### src/rtl/bootld_pkg.sv
// Shared constants for the ITIM boot loader: state encoding, frame constants
// and the running-checksum helper.
package bootld_pkg;

    localparam logic [2:0] ST_IDLE = 3'd0;
    localparam logic [2:0] ST_LEN0 = 3'd1;
    localparam logic [2:0] ST_LEN1 = 3'd2;
    localparam logic [2:0] ST_DATA = 3'd3;
    localparam logic [2:0] ST_CSUM = 3'd4;
    localparam logic [2:0] ST_RUN  = 3'd5;
    localparam logic [2:0] ST_ERR  = 3'd6;

    localparam logic [7:0] MAGIC_DEFAULT = 8'hA5;
    localparam int         CSUM_W        = 8;

    // Byte position inside a 32-bit word at which the word is complete.
    localparam logic [1:0] BYTE_POS_LAST = 2'd3;

    function automatic logic [CSUM_W-1:0] csum_add(input logic [CSUM_W-1:0] acc,
                                                    input logic [7:0]        data);
        return acc + data;
    endfunction

    function automatic logic is_busy_state(input logic [2:0] st);
        return (st == ST_LEN0) || (st == ST_LEN1) || (st == ST_DATA) || (st == ST_CSUM);
    endfunction

endpackage

### src/rtl/bootld_word_packer.sv
// Little-endian byte-to-word packer: four bytes shift in, first byte lands in
// [7:0]; word_valid pulses the cycle after the fourth byte.
module bootld_word_packer
    import bootld_pkg::*;
(
    input  logic        clk,
    input  logic        rst_n,
    input  logic        clr,
    input  logic        byte_valid,
    input  logic [7:0]  byte_data,
    output logic        word_valid,
    output logic [31:0] word_data,
    output logic [1:0]  byte_cnt
);

    logic [31:0] shift_r;
    logic [1:0]  cnt_r;
    logic        word_valid_r;

    // Shift register, byte counter and word-complete strobe.
    always_ff @(posedge clk or negedge rst_n) begin
        if (!rst_n) begin
            shift_r      <= 32'h0000_0000;
            cnt_r        <= 2'd0;
            word_valid_r <= 1'b0;
        end else if (clr) begin
            shift_r      <= 32'h0000_0000;
            cnt_r        <= 2'd0;
            word_valid_r <= 1'b0;
        end else begin
            word_valid_r <= byte_valid && (cnt_r == BYTE_POS_LAST);
            if (byte_valid) begin
                shift_r <= {byte_data, shift_r[31:8]};
                cnt_r   <= cnt_r + 2'd1;
            end
        end
    end

    assign word_valid = word_valid_r;
    assign word_data  = shift_r;
    assign byte_cnt   = cnt_r;

endmodule

### src/rtl/itim_boot_loader.sv
// Boot sequencer: receives a framed image over UART, writes it into ITIM,
// verifies the checksum and releases the core. Optional echo: BOOTLD_ECHO_EN.
module itim_boot_loader
    import bootld_pkg::*;
#(
    parameter int         ADDR_W         = 12,
    parameter int         TIMEOUT_CYCLES = 1000000,
    parameter logic [7:0] MAGIC          = MAGIC_DEFAULT
) (
    input  logic              clk,
    input  logic              rst,
    input  logic              rx_i_valid,
    input  logic [7:0]        rx_i_data,
    input  logic              boot_i_skip,
    output logic              itim_o_we,
    output logic [ADDR_W-1:0] itim_o_waddr,
    output logic [31:0]       itim_o_wdata,
    output logic              core_o_rst_n,
    output logic              boot_o_busy,
    output logic              boot_o_err,
    output logic              tx_o_valid,
    output logic [7:0]        tx_o_data,
    input  logic              tx_i_ready
);

    localparam int              TMO_W     = (TIMEOUT_CYCLES > 2) ? $clog2(TIMEOUT_CYCLES) : 1;
    localparam logic [TMO_W-1:0] TMO_LAST = TMO_W'(TIMEOUT_CYCLES - 1);
    localparam logic [16:0]     MAX_WORDS = 17'd1 << ADDR_W;

    logic [2:0]        state_r;
    logic [2:0]        state_nxt_s;
    logic [15:0]       len_r;
    logic [15:0]       len_full_s;
    logic [CSUM_W-1:0] csum_r;
    logic [ADDR_W-1:0] word_idx_r;
    logic [TMO_W-1:0]  tmo_cnt_r;
    logic              err_r;
    logic              busy_r;
    logic              core_rst_n_r;
    logic              all_rcvd_r;

    logic              frame_start_s;
    logic              set_err_s;
    logic              busy_s;
    logic              tmo_hit_s;
    logic              csum_match_s;
    logic              pk_valid_s;
    logic              pk_word_valid_s;
    logic [31:0]       pk_word_s;
    logic [1:0]        pk_cnt_s;
    logic              last_word_s;

    assign busy_s       = is_busy_state(state_r);
    assign tmo_hit_s    = busy_s && !rx_i_valid && (tmo_cnt_r == TMO_LAST);
    assign csum_match_s = (rx_i_data == csum_r);
    assign len_full_s   = {rx_i_data, len_r[7:0]};
    // Once the last data byte is in, DATA lingers one cycle for the final write;
    // a byte arriving in that cycle is already the checksum.
    assign pk_valid_s   = (state_r == ST_DATA) && rx_i_valid && !all_rcvd_r;
    assign last_word_s  = (pk_cnt_s == BYTE_POS_LAST) &&
                          ({{(17-ADDR_W){1'b0}}, word_idx_r} == ({1'b0, len_r} - 17'd1));

    bootld_word_packer u_packer (
        .clk        (clk),
        .rst_n      (rst),
        .clr        (frame_start_s),
        .byte_valid (pk_valid_s),
        .byte_data  (rx_i_data),
        .word_valid (pk_word_valid_s),
        .word_data  (pk_word_s),
        .byte_cnt   (pk_cnt_s)
    );

    // Next-state decode for the frame parser.
    always_comb begin
        state_nxt_s   = state_r;
        frame_start_s = 1'b0;
        set_err_s     = 1'b0;
        case (state_r)
            ST_IDLE: begin
                if (boot_i_skip) begin
                    state_nxt_s = ST_RUN;
                end else if (rx_i_valid && (rx_i_data == MAGIC)) begin
                    state_nxt_s   = ST_LEN0;
                    frame_start_s = 1'b1;
                end else begin
                    state_nxt_s = ST_IDLE;
                end
            end
            ST_LEN0: begin
                if (tmo_hit_s) begin
                    state_nxt_s = ST_IDLE;
                    set_err_s   = 1'b1;
                end else if (rx_i_valid) begin
                    state_nxt_s = ST_LEN1;
                end else begin
                    state_nxt_s = ST_LEN0;
                end
            end
            ST_LEN1: begin
                if (tmo_hit_s) begin
                    state_nxt_s = ST_IDLE;
                    set_err_s   = 1'b1;
                end else if (!rx_i_valid) begin
                    state_nxt_s = ST_LEN1;
                end else if ({1'b0, len_full_s} > MAX_WORDS) begin
                    state_nxt_s = ST_ERR;
                    set_err_s   = 1'b1;
                end else if (len_full_s == 16'd0) begin
                    state_nxt_s = ST_CSUM;
                end else begin
                    state_nxt_s = ST_DATA;
                end
            end
            ST_DATA, ST_CSUM: begin
                if (tmo_hit_s) begin
                    state_nxt_s = ST_IDLE;
                    set_err_s   = 1'b1;
                end else if ((state_r == ST_CSUM) || all_rcvd_r) begin
                    if (!rx_i_valid) begin
                        state_nxt_s = ST_CSUM;
                    end else if (csum_match_s) begin
                        state_nxt_s = ST_RUN;
                    end else begin
                        state_nxt_s = ST_ERR;
                        set_err_s   = 1'b1;
                    end
                end else begin
                    state_nxt_s = ST_DATA;
                end
            end
            ST_RUN: begin
                state_nxt_s = ST_RUN;
            end
            ST_ERR: begin
                if (rx_i_valid && (rx_i_data == MAGIC)) begin
                    state_nxt_s   = ST_LEN0;
                    frame_start_s = 1'b1;
                end else begin
                    state_nxt_s = ST_ERR;
                end
            end
            default: begin
                state_nxt_s = ST_IDLE;
            end
        endcase
    end

    // Frame state, length, checksum, word index, timeout and status outputs.
    always_ff @(posedge clk or negedge rst) begin
        if (!rst) begin
            state_r      <= ST_IDLE;
            len_r        <= 16'h0000;
            csum_r       <= {CSUM_W{1'b0}};
            word_idx_r   <= {ADDR_W{1'b0}};
            tmo_cnt_r    <= {TMO_W{1'b0}};
            err_r        <= 1'b0;
            busy_r       <= 1'b0;
            core_rst_n_r <= 1'b0;
            all_rcvd_r   <= 1'b0;
        end else begin
            state_r      <= state_nxt_s;
            busy_r       <= is_busy_state(state_nxt_s);
            core_rst_n_r <= (state_nxt_s == ST_RUN);

            if (frame_start_s) begin
                err_r <= 1'b0;
            end else if (set_err_s) begin
                err_r <= 1'b1;
            end

            if ((state_r == ST_LEN0) && rx_i_valid) begin
                len_r[7:0] <= rx_i_data;
            end
            if ((state_r == ST_LEN1) && rx_i_valid) begin
                len_r[15:8] <= rx_i_data;
            end

            if (frame_start_s) begin
                csum_r <= {CSUM_W{1'b0}};
            end else if (pk_valid_s) begin
                csum_r <= csum_add(csum_r, rx_i_data);
            end

            if (frame_start_s) begin
                word_idx_r <= {ADDR_W{1'b0}};
            end else if (pk_word_valid_s) begin
                word_idx_r <= word_idx_r + ADDR_W'(1);
            end

            if (frame_start_s) begin
                all_rcvd_r <= 1'b0;
            end else if (pk_valid_s && last_word_s) begin
                all_rcvd_r <= 1'b1;
            end else if (state_nxt_s != ST_DATA) begin
                all_rcvd_r <= 1'b0;
            end

            if (busy_s && !rx_i_valid && !tmo_hit_s) begin
                tmo_cnt_r <= tmo_cnt_r + TMO_W'(1);
            end else begin
                tmo_cnt_r <= {TMO_W{1'b0}};
            end
        end
    end

    assign itim_o_we    = pk_word_valid_s;
    assign itim_o_waddr = word_idx_r;
    assign itim_o_wdata = pk_word_s;
    assign core_o_rst_n = core_rst_n_r;
    assign boot_o_busy  = busy_r;
    assign boot_o_err   = err_r;

`ifdef BOOTLD_ECHO_EN
    logic       tx_valid_r;
    logic [7:0] tx_data_r;
    logic       echo_accept_s;

    assign echo_accept_s = rx_i_valid && (state_r != ST_RUN);

    // One-entry echo buffer: a drain frees the slot for a same-cycle byte,
    // otherwise a byte arriving while full is not echoed.
    always_ff @(posedge clk or negedge rst) begin
        if (!rst) begin
            tx_valid_r <= 1'b0;
            tx_data_r  <= 8'h00;
        end else if (tx_valid_r && tx_i_ready) begin
            tx_valid_r <= echo_accept_s;
            if (echo_accept_s) begin
                tx_data_r <= rx_i_data;
            end
        end else if (!tx_valid_r && echo_accept_s) begin
            tx_valid_r <= 1'b1;
            tx_data_r  <= rx_i_data;
        end
    end

    assign tx_o_valid = tx_valid_r;
    assign tx_o_data  = tx_data_r;
`else
    logic unused_tx_ready_s;

    assign unused_tx_ready_s = tx_i_ready;
    assign tx_o_valid        = 1'b0;
    assign tx_o_data         = 8'h00;
`endif

endmodule

### config.mk
export PLATFORM = ihp-sg13g2
export DESIGN_NAME = itim_boot_loader
export DESIGN_NICKNAME = d
export VERILOG_FILES = /design/src/rtl/bootld_pkg.sv /design/src/rtl/bootld_word_packer.sv /design/src/rtl/itim_boot_loader.sv
export SDC_FILE = /design/constraint.sdc
export NUM_CORES = 1
export LEC_CHECK = 0
export ABC_AREA = 1
export BUFFER_PORTS_ARGS = -buffer_cell sg13g2_buf_2
export CAP_MARGIN = 10
export CELL_PAD_IN_SITES_DETAIL_PLACEMENT = 2
export CELL_PAD_IN_SITES_GLOBAL_PLACEMENT = 2
export CORE_MARGIN = 20
export CORE_UTILIZATION = 40
export DETAILED_ROUTE_END_ITERATION = 6
export PLACE_DENSITY = 0.93
export SYNTH_ARGS = -nofsm -noshare
export SYNTH_HDL_FRONTEND = slang
export SYNTH_SLANG_ARGS = --single-unit
export TNS_END_PERCENT = 30
### constraint.sdc
create_clock -name clk -period 4.2 [get_ports clk]
set_input_delay 0.42 -clock clk [delete_from_list [all_inputs] [get_ports clk]]
set_output_delay 0.42 -clock clk [all_outputs]
set_load 0.01 [all_outputs]
==> impl_metrics.tcl, run 1 <==
set metrics [dict create \
    dp_cells 651 \
    synth_top_cell_by_area "dfrbpq_1" \
    num_io_pins 70 \
    drive_above_1_share 0.128 \
    netlist.area_leader.share 0.552 \
    combPwrFrac 0.241 \
    row_count 38 \
    hold_ws_ns 0.294 \
    min-delay-start "u_packer.word_data[6]" \
    cts_tree "built" \
    cts.sink_count 98 \
    rsz0062_at_grt "false" \
    intPower_mw 2.61 \
    max_freq_mhz 446 \
    outcome "complete, but fails checks" \
    areaGrowthSynthToFinish_pct 17.0 \
    dieArea_um2 35200 \
    start_kind "flop" \
    drv_fanout 1 \
    cp_data_arrival_time_ns 2.41 \
    dr_wl_metal3_um 8650 \
    drc 0 \
    first_pass_iters 5 \
    synth_flop_cell "dfrbpq_1" \
    die_w_um 188 \
    dieHeight_um 188 \
    ctsResizeCount 0 \
    cts_buffers 17 \
    r2r_end "u_packer.word_data[8]" \
    fin_nets 683 \
    hold_depth 2 \
    cts_max_path_buffers 2 \
    grt_pass1_wl_um 34900 \
    swShare 0.281 \
    initial_core_util 0.413 \
    nFillCells 1365 \
    grt-ovfl-total 0 \
    wl_metal2_um 12800 \
    final_cell_count_no_fill 682 \
    yosysWarnings 1 \
    reg2regPathDepth 11 \
    cap_viol_max_count 0 \
    fin_skew_ns 0.00554 \
    holdCritPathClass "flop to flop" \
    tightest_slew_ns 0.347 \
    ys_ff_latch 98 \
    ir_worst_vdd_v 0.0170 \
    regToRegStartpoint "state_r[1]" \
    placed_area_um2 9360 \
    synth_most_common_cell "nand2_1" \
    nWellTaps 0 \
    slew_headroom 0.862 \
    cts_setup_buffers 0 \
    grt_max_degree 17 \
    portBuffers 59 \
    antenna_cells 0 \
    end_kind "flop" \
    powerDensity_nw_per_um2 356 \
    insertion_delay_ns 0.30 \
    cp_data_required_time_ns 4.37 \
    period_needed_ns 2.24 \
    total_power_mw 3.63 \
    antenna_left 0 \
    critPathKind "flop to flop" \
    p_seq_frac 0.515 \
    syn_area_um2 8700 \
    final_cell_area_um2 10200 \
    ys_top_cells_by_area "dfrbpq_1 55%, nand2_1 9.8%, o21ai_1 6.8%, inv_1 4.9%, nor2_1 4.8%" \
    finalCritPeriodShare 0.533 \
    hold_path_end "u_packer.word_data[6]" \
    power.switching_mw 1.02 \
    r2r_slack_ns 1.96 \
    wl_um 22300 \
    worstPathMaxFanout 8 \
    grt_pass1_vias 4756 \
    routed-via-count 4333 \
    wl_metal4_um 886 \
    synthTopCellsByCount "117 x nand2_1, 98 x dfrbpq_1, 78 x inv_1" \
    gp_congestion 0.501 \
    seq_area_frac_synth 0.552 \
    setup_viol 0 \
    root_buffer "buf_8" \
    holdBufCountCts 0 \
    clkTransAtPathRegs_ns 0.03 \
    h-tree-depth 4 \
    violations "fanout limit" \
    final.setup.tns_ns 0 \
    synthCells 576 \
    core-area_um2 21100 \
    drtIter0Drc 230 \
    vias_per_cell 6.35 \
    antenna_found_initial 0 \
    hold_violations 0 \
    slew_viol_final 0 \
    synth.avg_cell_area_um2 15.1 \
    avgRoutedWirePerCell_um 32.8 \
    dp_hpwl_um 15400 \
    grt_usage 0.0869 \
    ys_types 27 \
    p_leak_nw 723 \
    clkPwrFrac 0.244 \
]
==> cell type report <==
class                   count  area, um^2  area share
inverters                  78         425      0.0417
flip-flops and latches     98        4800       0.472
clock buffers              17         749      0.0736
tie cells                   9        65.3     0.00642
multi-input cells         375        3300       0.324
repair buffers             91         767      0.0754
clock inverters            14        76.2     0.00749
==> critical path, cell delays in order, from the launching register on <==
cell and delay [ns]:
dfrbpq_1 0.22, inv_1 0.07, nor3_1 0.17, nand2_1 0.30
inv_1 0.24, buf_1 0.26, nor2_1 0.18, buf_1 0.17
buf_1 0.16, buf_1 0.18, nand2_1 0.08, o21ai_1 0.07
==> layout by cell type, fill, tap and decap left out, types with 2 or more instances in the layout <==
cell type,n
nand3_1,15
buf_16,16
a21o_1,2
a21oi_1,9
nor3_2,5
buf_2,59
inv_1,92
and2_1,4
dfrbpq_1,98
nor4_1,7
o21ai_1,65
nor2b_1,11
xor2_1,8
nand2_1,117
nand2_2,3
nor2_2,2
nand4_1,5
or2_1,2
tielo,9
nand2b_1,5
nor2_1,58
xnor2_1,14
buf_1,32
nor3_1,38
==> power by group through the flow <==
stage	registers (mW)	clock network, mW	logic (mW)
global route	1.90	0.928	0.980
detailed placement	1.87	0	0.839
finish	1.87	0.884	0.876
floorplan	1.85	0	0.485
global placement	1.85	0	0.776
CTS	1.87	0.891	0.887
==> registers in the layout, indices dropped and copies added, names as in the netlist, 2 cells and up <==
| register | cells |
|---|---|
| u_packer.word_data | 32 |
| len_r | 16 |
| u_packer.byte_cnt | 2 |
| state_r | 3 |
| itim_o_waddr | 12 |
| csum_r | 8 |
| tmo_cnt_r | 20 |
==> worst max-delay path by stage <==
stage	startpoint	end	cells past startpoint
finish	state_r[1]	u_packer.word_data[8]	11
global route	len_r[0]	all_rcvd_r	15
CTS	state_r[1]	u_packer.word_data[2]	11
detailed placement	rx_i_valid	u_packer.word_data[8]	12
global placement	rx_i_valid	u_packer.word_data[22]	12
floorplan	rx_i_valid	csum_r[2]	9
==> metrics by stage <==
stage,utilization,worst slack [ns]
CTS,0.483,2.00
finish,0.483,1.96
global placement,0.443,1.99
detailed placement,0.443,1.81
global route,0.483,1.77
floorplan,-,2.55
==> per-layer routing <==
| layer | vias to the layer above | global-route usage | share of wire |
|---|---|---|---|
| Metal1 | 2104 | - | - |
| Metal2 | 2118 | 0.239 | 0.57 |
| Metal3 | 111 | 0.119 | 0.39 |
| Metal4 | 0 | 0.00340 | 0.040 |
| Metal5 | - | 0 | 0 |
==> logic make-up (layout without fill, tap and decap cells) <==
kind of cell | count (synthesis) | in the layout | share of synthesized area
AND/OR/NAND/NOR | 275 | 275 | 0.259
buffers and inverters | 102 | 200 | 0.0688
flip-flops | 98 | 98 | 0.552
AO/OA/AOI/OAI | 78 | 78 | 0.0830
XOR/XNOR | 22 | 22 | 0.0367
other | 1 | 9 | 0.000834
Power figures use the tool's default switching activity.
==> run 2: changes to the inputs <==
ABC_AREA = 0   (was 1)
CORE_UTILIZATION = 35   (was 40)
PLACE_DENSITY = 0.84   (was 0.93)
clock period = 1.95 ns   (was 4.2 ns; I/O delays follow)
==> impl_metrics.tcl, run 2 <==
set metrics [dict create \
    outcome "complete, but fails checks" \
    violations "fanout limit" \
    powerDensity_nw_per_um2 684 \
    setup_viol 0 \
    areaGrowthSynthToFinish_pct 15.6 \
    layout_common_cells "98 x dfrbpq_1, 63 x buf_2, 62 x o21ai_1" \
    fin_skew_ns 0.0146 \
    avgRoutedWirePerCell_um 30.4 \
    drc 0 \
    nWellTaps 0 \
    cts_tree "built" \
    max_freq_mhz 586 \
    cts_setup_buffers 0 \
    slew_viol_final 0 \
    critPathKind "flop to flop" \
    finalCritPeriodShare 0.875 \
    clkTransAtPathRegs_ns 0.03 \
    h-tree-depth 4 \
    cts_buffers 17 \
    drv_fanout 1 \
    synth_simple_gate_area_frac 0.220 \
    grt_usage 0.0672 \
    nFillCells 1742 \
    worstPathMaxFanout 6 \
    synthTopCellsByCount "98 x dfrbpq_1, 62 x o21ai_1, 58 x nor2_1" \
    top_layer "Metal4" \
    first_pass_iters 4 \
    row_count 42 \
    netlist.area_leader.share 0.511 \
    synth_comb_area_leader "simple AND/OR/NAND/NOR gates" \
    cp_data_arrival_time_ns 1.89 \
    start_kind "flop" \
    holdCritPathClass "input port to flop" \
    grt_max_degree 17 \
    end_kind "flop" \
    drtIter0Drc 220 \
    cts_max_path_buffers 2 \
    final.setup.tns_ns 0 \
    crit_family "simple AND/OR/NAND/NOR gates" \
    vias_per_cell 6.24 \
    antenna_left 0 \
    hold_violations 0 \
    critPathBufInv 0 \
    dp_hpwl_um 15800 \
    ys_types 30 \
    dieHeight_um 204 \
    grt_pass1_wl_um 32100 \
    synth.avg_cell_area_um2 16.4 \
    cp_cell_sequence "nor4_1 -> nand3_1 -> or2_1 -> mux2_1 -> a221oi_1 -> nor2b_1 -> o21ai_1" \
    insertion_delay_ns 0.31 \
    syn_area_um2 9400 \
    synth_compound_area_frac 0.0874 \
    ir_worst_vdd_v 0.00999 \
    slew_headroom 0.853 \
    cts.sink_count 98 \
    yosysWarnings 1 \
    synth_top_cell_by_area "dfrbpq_1" \
    routed-via-count 4209 \
    wl_metal2_um 11800 \
    portBuffers 59 \
    synth_flop_cell "dfrbpq_1" \
    ys_top_cells_by_area "dfrbpq_1 51%, o21ai_1 6.0%, xnor2_1 5.2%, nor2_1 4.5%, nand3_1 4.1%" \
    grt-ovfl-total 0 \
    dr_wl_metal3_um 8520 \
    dieArea_um2 41600 \
    post_synth_mux_area_share 0.0367 \
    ctsResizeCount 0 \
    wl_um 20500 \
    cap_viol_max_count 0 \
    core-area_um2 26000 \
    cpPeakStageDelay_ns 0.32 \
    ys_ff_latch 98 \
    synthCells 572 \
    antenna_cells 0 \
    grt_pass1_vias 4595 \
    cp_data_required_time_ns 2.13 \
    root_buffer "buf_8" \
    num_io_pins 70 \
    initial_core_util 0.362 \
    holdBufCountCts 0 \
    largest_register_ff_count 32 \
    synth_most_common_cell "dfrbpq_1" \
    gp_congestion 0.515 \
    fin_nets 675 \
    die_w_um 204 \
    cp_slowest_cell "nor4_1" \
    antenna_found_initial 0 \
    p_leak_nw 985 \
    period_needed_ns 1.71 \
    wl_metal4_um 225 \
    synth_xor_area_frac 0.0864 \
    drive_above_1_share 0.131 \
    final_common_cell "dfrbpq_1" \
    rsz0062_at_grt "false" \
    tightest_slew_ns 0.369 \
    seq_area_frac_synth 0.511 \
    total_power_mw 7.44 \
]
-- run 2: cell families (layout without fill, tap and decap cells) --
kind of cell,Yosys count,count (layout)
compound gates,85,85
xor+xnor,56,56
buf+inv,85,179
flops,98,98
mux,19,19
other cells,1,9
simple gates,228,228
-- run 2: routing by layer --
metal,global-route usage,vias up
Metal1,-,2170
Metal2,0.177,1992
Metal3,0.0999,47
Metal4,0.000635,0
Metal5,0,-
-- run 2: layout make-up --
cell class / instances / area (um^2) / share of cell area
multi-input combinational: 388 / 4040 / 0.372
sequential: 98 / 4800 / 0.442
inverter: 36 / 196 / 0.0180
tie: 9 / 65.3 / 0.00601
timing repair buffer: 112 / 942 / 0.0866
clock buffer: 17 / 749 / 0.0689
clock inverter: 14 / 76.2 / 0.00701
-- run 2: metrics by stage --
stage	cells	setup slack, ns	hold slack [ns]	area (um^2)	utilization
4_1_cts	674	0.240	0.131	10900	0.418
6_report	674	0.243	0.143	10900	0.418
2_1_floorplan	580	0.518	0.263	9460	-
5_1_grt	674	0.105	0.137	10900	0.418
3_3_place_gp	643	0.303	0.275	10000	0.387
3_5_place_dp	643	0.205	0.283	10000	0.387
-- run 2: worst reg2reg max path: stages, from the launching register on --
cell and delay, ns:
dfrbpq_1 0.24, nor4_1 0.32, nand3_1 0.20, or2_1 0.16, mux2_1 0.15, a221oi_1 0.29
nor2b_1 0.17, o21ai_1 0.06
-- run 2: path summary, 6_finish.rpt --
path / startpoint / to / slack, ns / cells past startpoint
worst max-delay path: len_r[4] / boot_o_busy / 0.24 / 7
worst min-delay path: rx_i_data[0] / len_r[8] / 0.14 / 2
worst max register to register: len_r[4] / boot_o_busy / 0.24 / 7
worst min register to register: u_packer.word_data[2] / u_packer.word_data[2] / 0.29 / 2
max in group asynchronous: rst / u_packer.word_data[19] / 1.30 / 3
min in group asynchronous: rst / tmo_cnt_r[2] / 0.24 / 2
-- run 2: report_power, final --
group	switching (mW)	internal, mW
Clock	0.644	1.25
Sequential	0.401	3.50
Combinational	0.874	0.762
Total	1.92	5.52
==> run 3: changes to the inputs <==
ABC_AREA = 1   (was 0)
CORE_UTILIZATION = 34   (was 35)
SKIP_LAST_GASP = 1   (was default)
==> impl_metrics.tcl, run 3 (synthesis results as in run 1) <==
set metrics [dict create \
    r2r_slack_ns 0.07 \
    cp_cell_sequence "nand2_2 -> nor3_2 -> nand4_1 -> nor3_2 -> nand3_1 -> nor3_2 -> nand3_1 -> buf_1 -> nor2_2 -> and2_1 -> nor2_1 -> nor3_1" \
    powerDensity_nw_per_um2 747 \
    num_io_pins 70 \
    nWellTaps 0 \
    holdBufCountCts 0 \
    root_buffer "buf_8" \
    drv_fanout 1 \
    holdCritPathClass "input port to asynchronous set/reset pin" \
    portBuffers 59 \
    ir_worst_vdd_v 0.00779 \
    core-area_um2 24700 \
    final_common_cell "nand2_1" \
    r2r_end "tmo_cnt_r[17]" \
    critPathKind "flop to flop" \
    start_kind "flop" \
    dp_hpwl_um 15400 \
    largest_register_ff_count 32 \
    outcome "complete, but fails checks" \
    dieHeight_um 200 \
    fin_skew_ns 0.0105 \
    endpoint "tmo_cnt_r[17]" \
    end_kind "flop" \
    vias_per_cell 5.84 \
    antenna_cells 0 \
    worstPathMaxFanout 4 \
    final_util 0.418 \
    gp_congestion 0.498 \
    regToRegStartpoint "tmo_cnt_r[0]" \
    crit_top_cell "nor3_2" \
    reg2regPathDepth 12 \
    cap_viol_max_count 0 \
    max_freq_mhz 531 \
    layout_common_cells "116 x nand2_1, 98 x dfrbpq_1, 92 x inv_1" \
    grt-ovfl-total 0 \
    pre_cts_ws_ns 0.101 \
    die_w_um 200 \
    violations "fanout limit" \
    layout_setup_ws_ns 0.0656 \
    rsz0062_at_grt "true" \
    drc 0 \
    grt_usage 0.0699 \
    tightest_slew_ns 0.356 \
    final.setup.tns_ns 0 \
    crit_family "simple AND/OR/NAND/NOR gates" \
    first_pass_iters 4 \
    wl_um 20400 \
    fin_nets 702 \
    cts_tree "built" \
    routed-via-count 4093 \
    slew_headroom 0.858 \
    initial_core_util 0.352 \
    cp_slowest_cell "dfrbpq_1" \
    cp_data_arrival_time_ns 2.06 \
    cp-startpoint "tmo_cnt_r[0]" \
    grt_pass1_vias 4475 \
    grt_max_degree 17 \
    clkTransAtPathRegs_ns 0.03 \
    antenna_found_initial 0 \
    cts.sink_count 98 \
    areaGrowthSynthToFinish_pct 18.7 \
    row_count 41 \
    cts_buffers 17 \
    antenna_left 0 \
    h-tree-depth 4 \
    drive_above_1_share 0.131 \
    hold_ws_ns 0.159 \
    period_needed_ns 1.88 \
    insertion_delay_ns 0.31 \
    cpPeakStageDelay_ns 0.21 \
    cp.depth 12 \
    p_leak_nw 931 \
    dieArea_um2 40000 \
    avgRoutedWirePerCell_um 29.2 \
    cts_max_path_buffers 2 \
    cp_data_required_time_ns 2.12 \
    slew_viol_final 0 \
    grt_pass1_wl_um 31600 \
    finalCritPeriodShare 0.966 \
    critPathBufInv 1 \
    setup_viol 0 \
    drtIter0Drc 226 \
    hold_violations 0 \
]
run 3: worst min-delay path by stage:
stage | startpoint | cells after the start | slack [ns] | to
3_5_place_dp | u_packer.word_data[3] | 2 | 0.29 | u_packer.word_data[3]
2_1_floorplan | tmo_cnt_r[0] | 1 | 0.26 | tmo_cnt_r[0]
6_report | rst | 1 | 0.16 | itim_o_waddr[9]
4_1_cts | rst | 1 | 0.15 | itim_o_waddr[11]
3_3_place_gp | tmo_cnt_r[0] | 1 | 0.27 | tmo_cnt_r[0]
5_1_grt | rst | 1 | 0.16 | itim_o_waddr[9]
run 3: final cells by class:
cell class / instances / area, um^2
fillers: 1677 / 14400
flip-flops and latches: 98 / 4800
multi-input cells: 375 / 3300
repair buffers: 110 / 911
clock buffers: 17 / 749
inverters: 78 / 425
clock inverters: 14 / 76.2
tie cells: 9 / 65.3
run 3: routing by layer:
metal,vias to the layer above,GRT usage,routed length (um)
Metal1,2136,-,-
Metal2,1934,0.189,12200
Metal3,23,0.100,8090
Metal4,0,0,133
Metal5,-,0,0
run 3: repair_timing:
| action | in CTS | in global routing |
|---|---|---|
| setup buffers | 0 | 13 |
| setup endpoints to repair | 0 | 7 |
| gates resized for setup | 0 | 2 |
run 3: metrics by stage:
stage	cells	area (um^2)	total power [mW]
after floorplan	584	8760	5.04
after global placement	657	9400	5.69
after detailed placement	657	9400	5.82
after CTS	688	10200	7.76
after global routing	701	10300	8.13
final	701	10300	7.72
run 3: where the power goes:
part	switching (mW)	internal, mW
Sequential	0.359	3.64
Clock	0.645	1.25
Combinational	1.07	0.751
Total	2.07	5.64
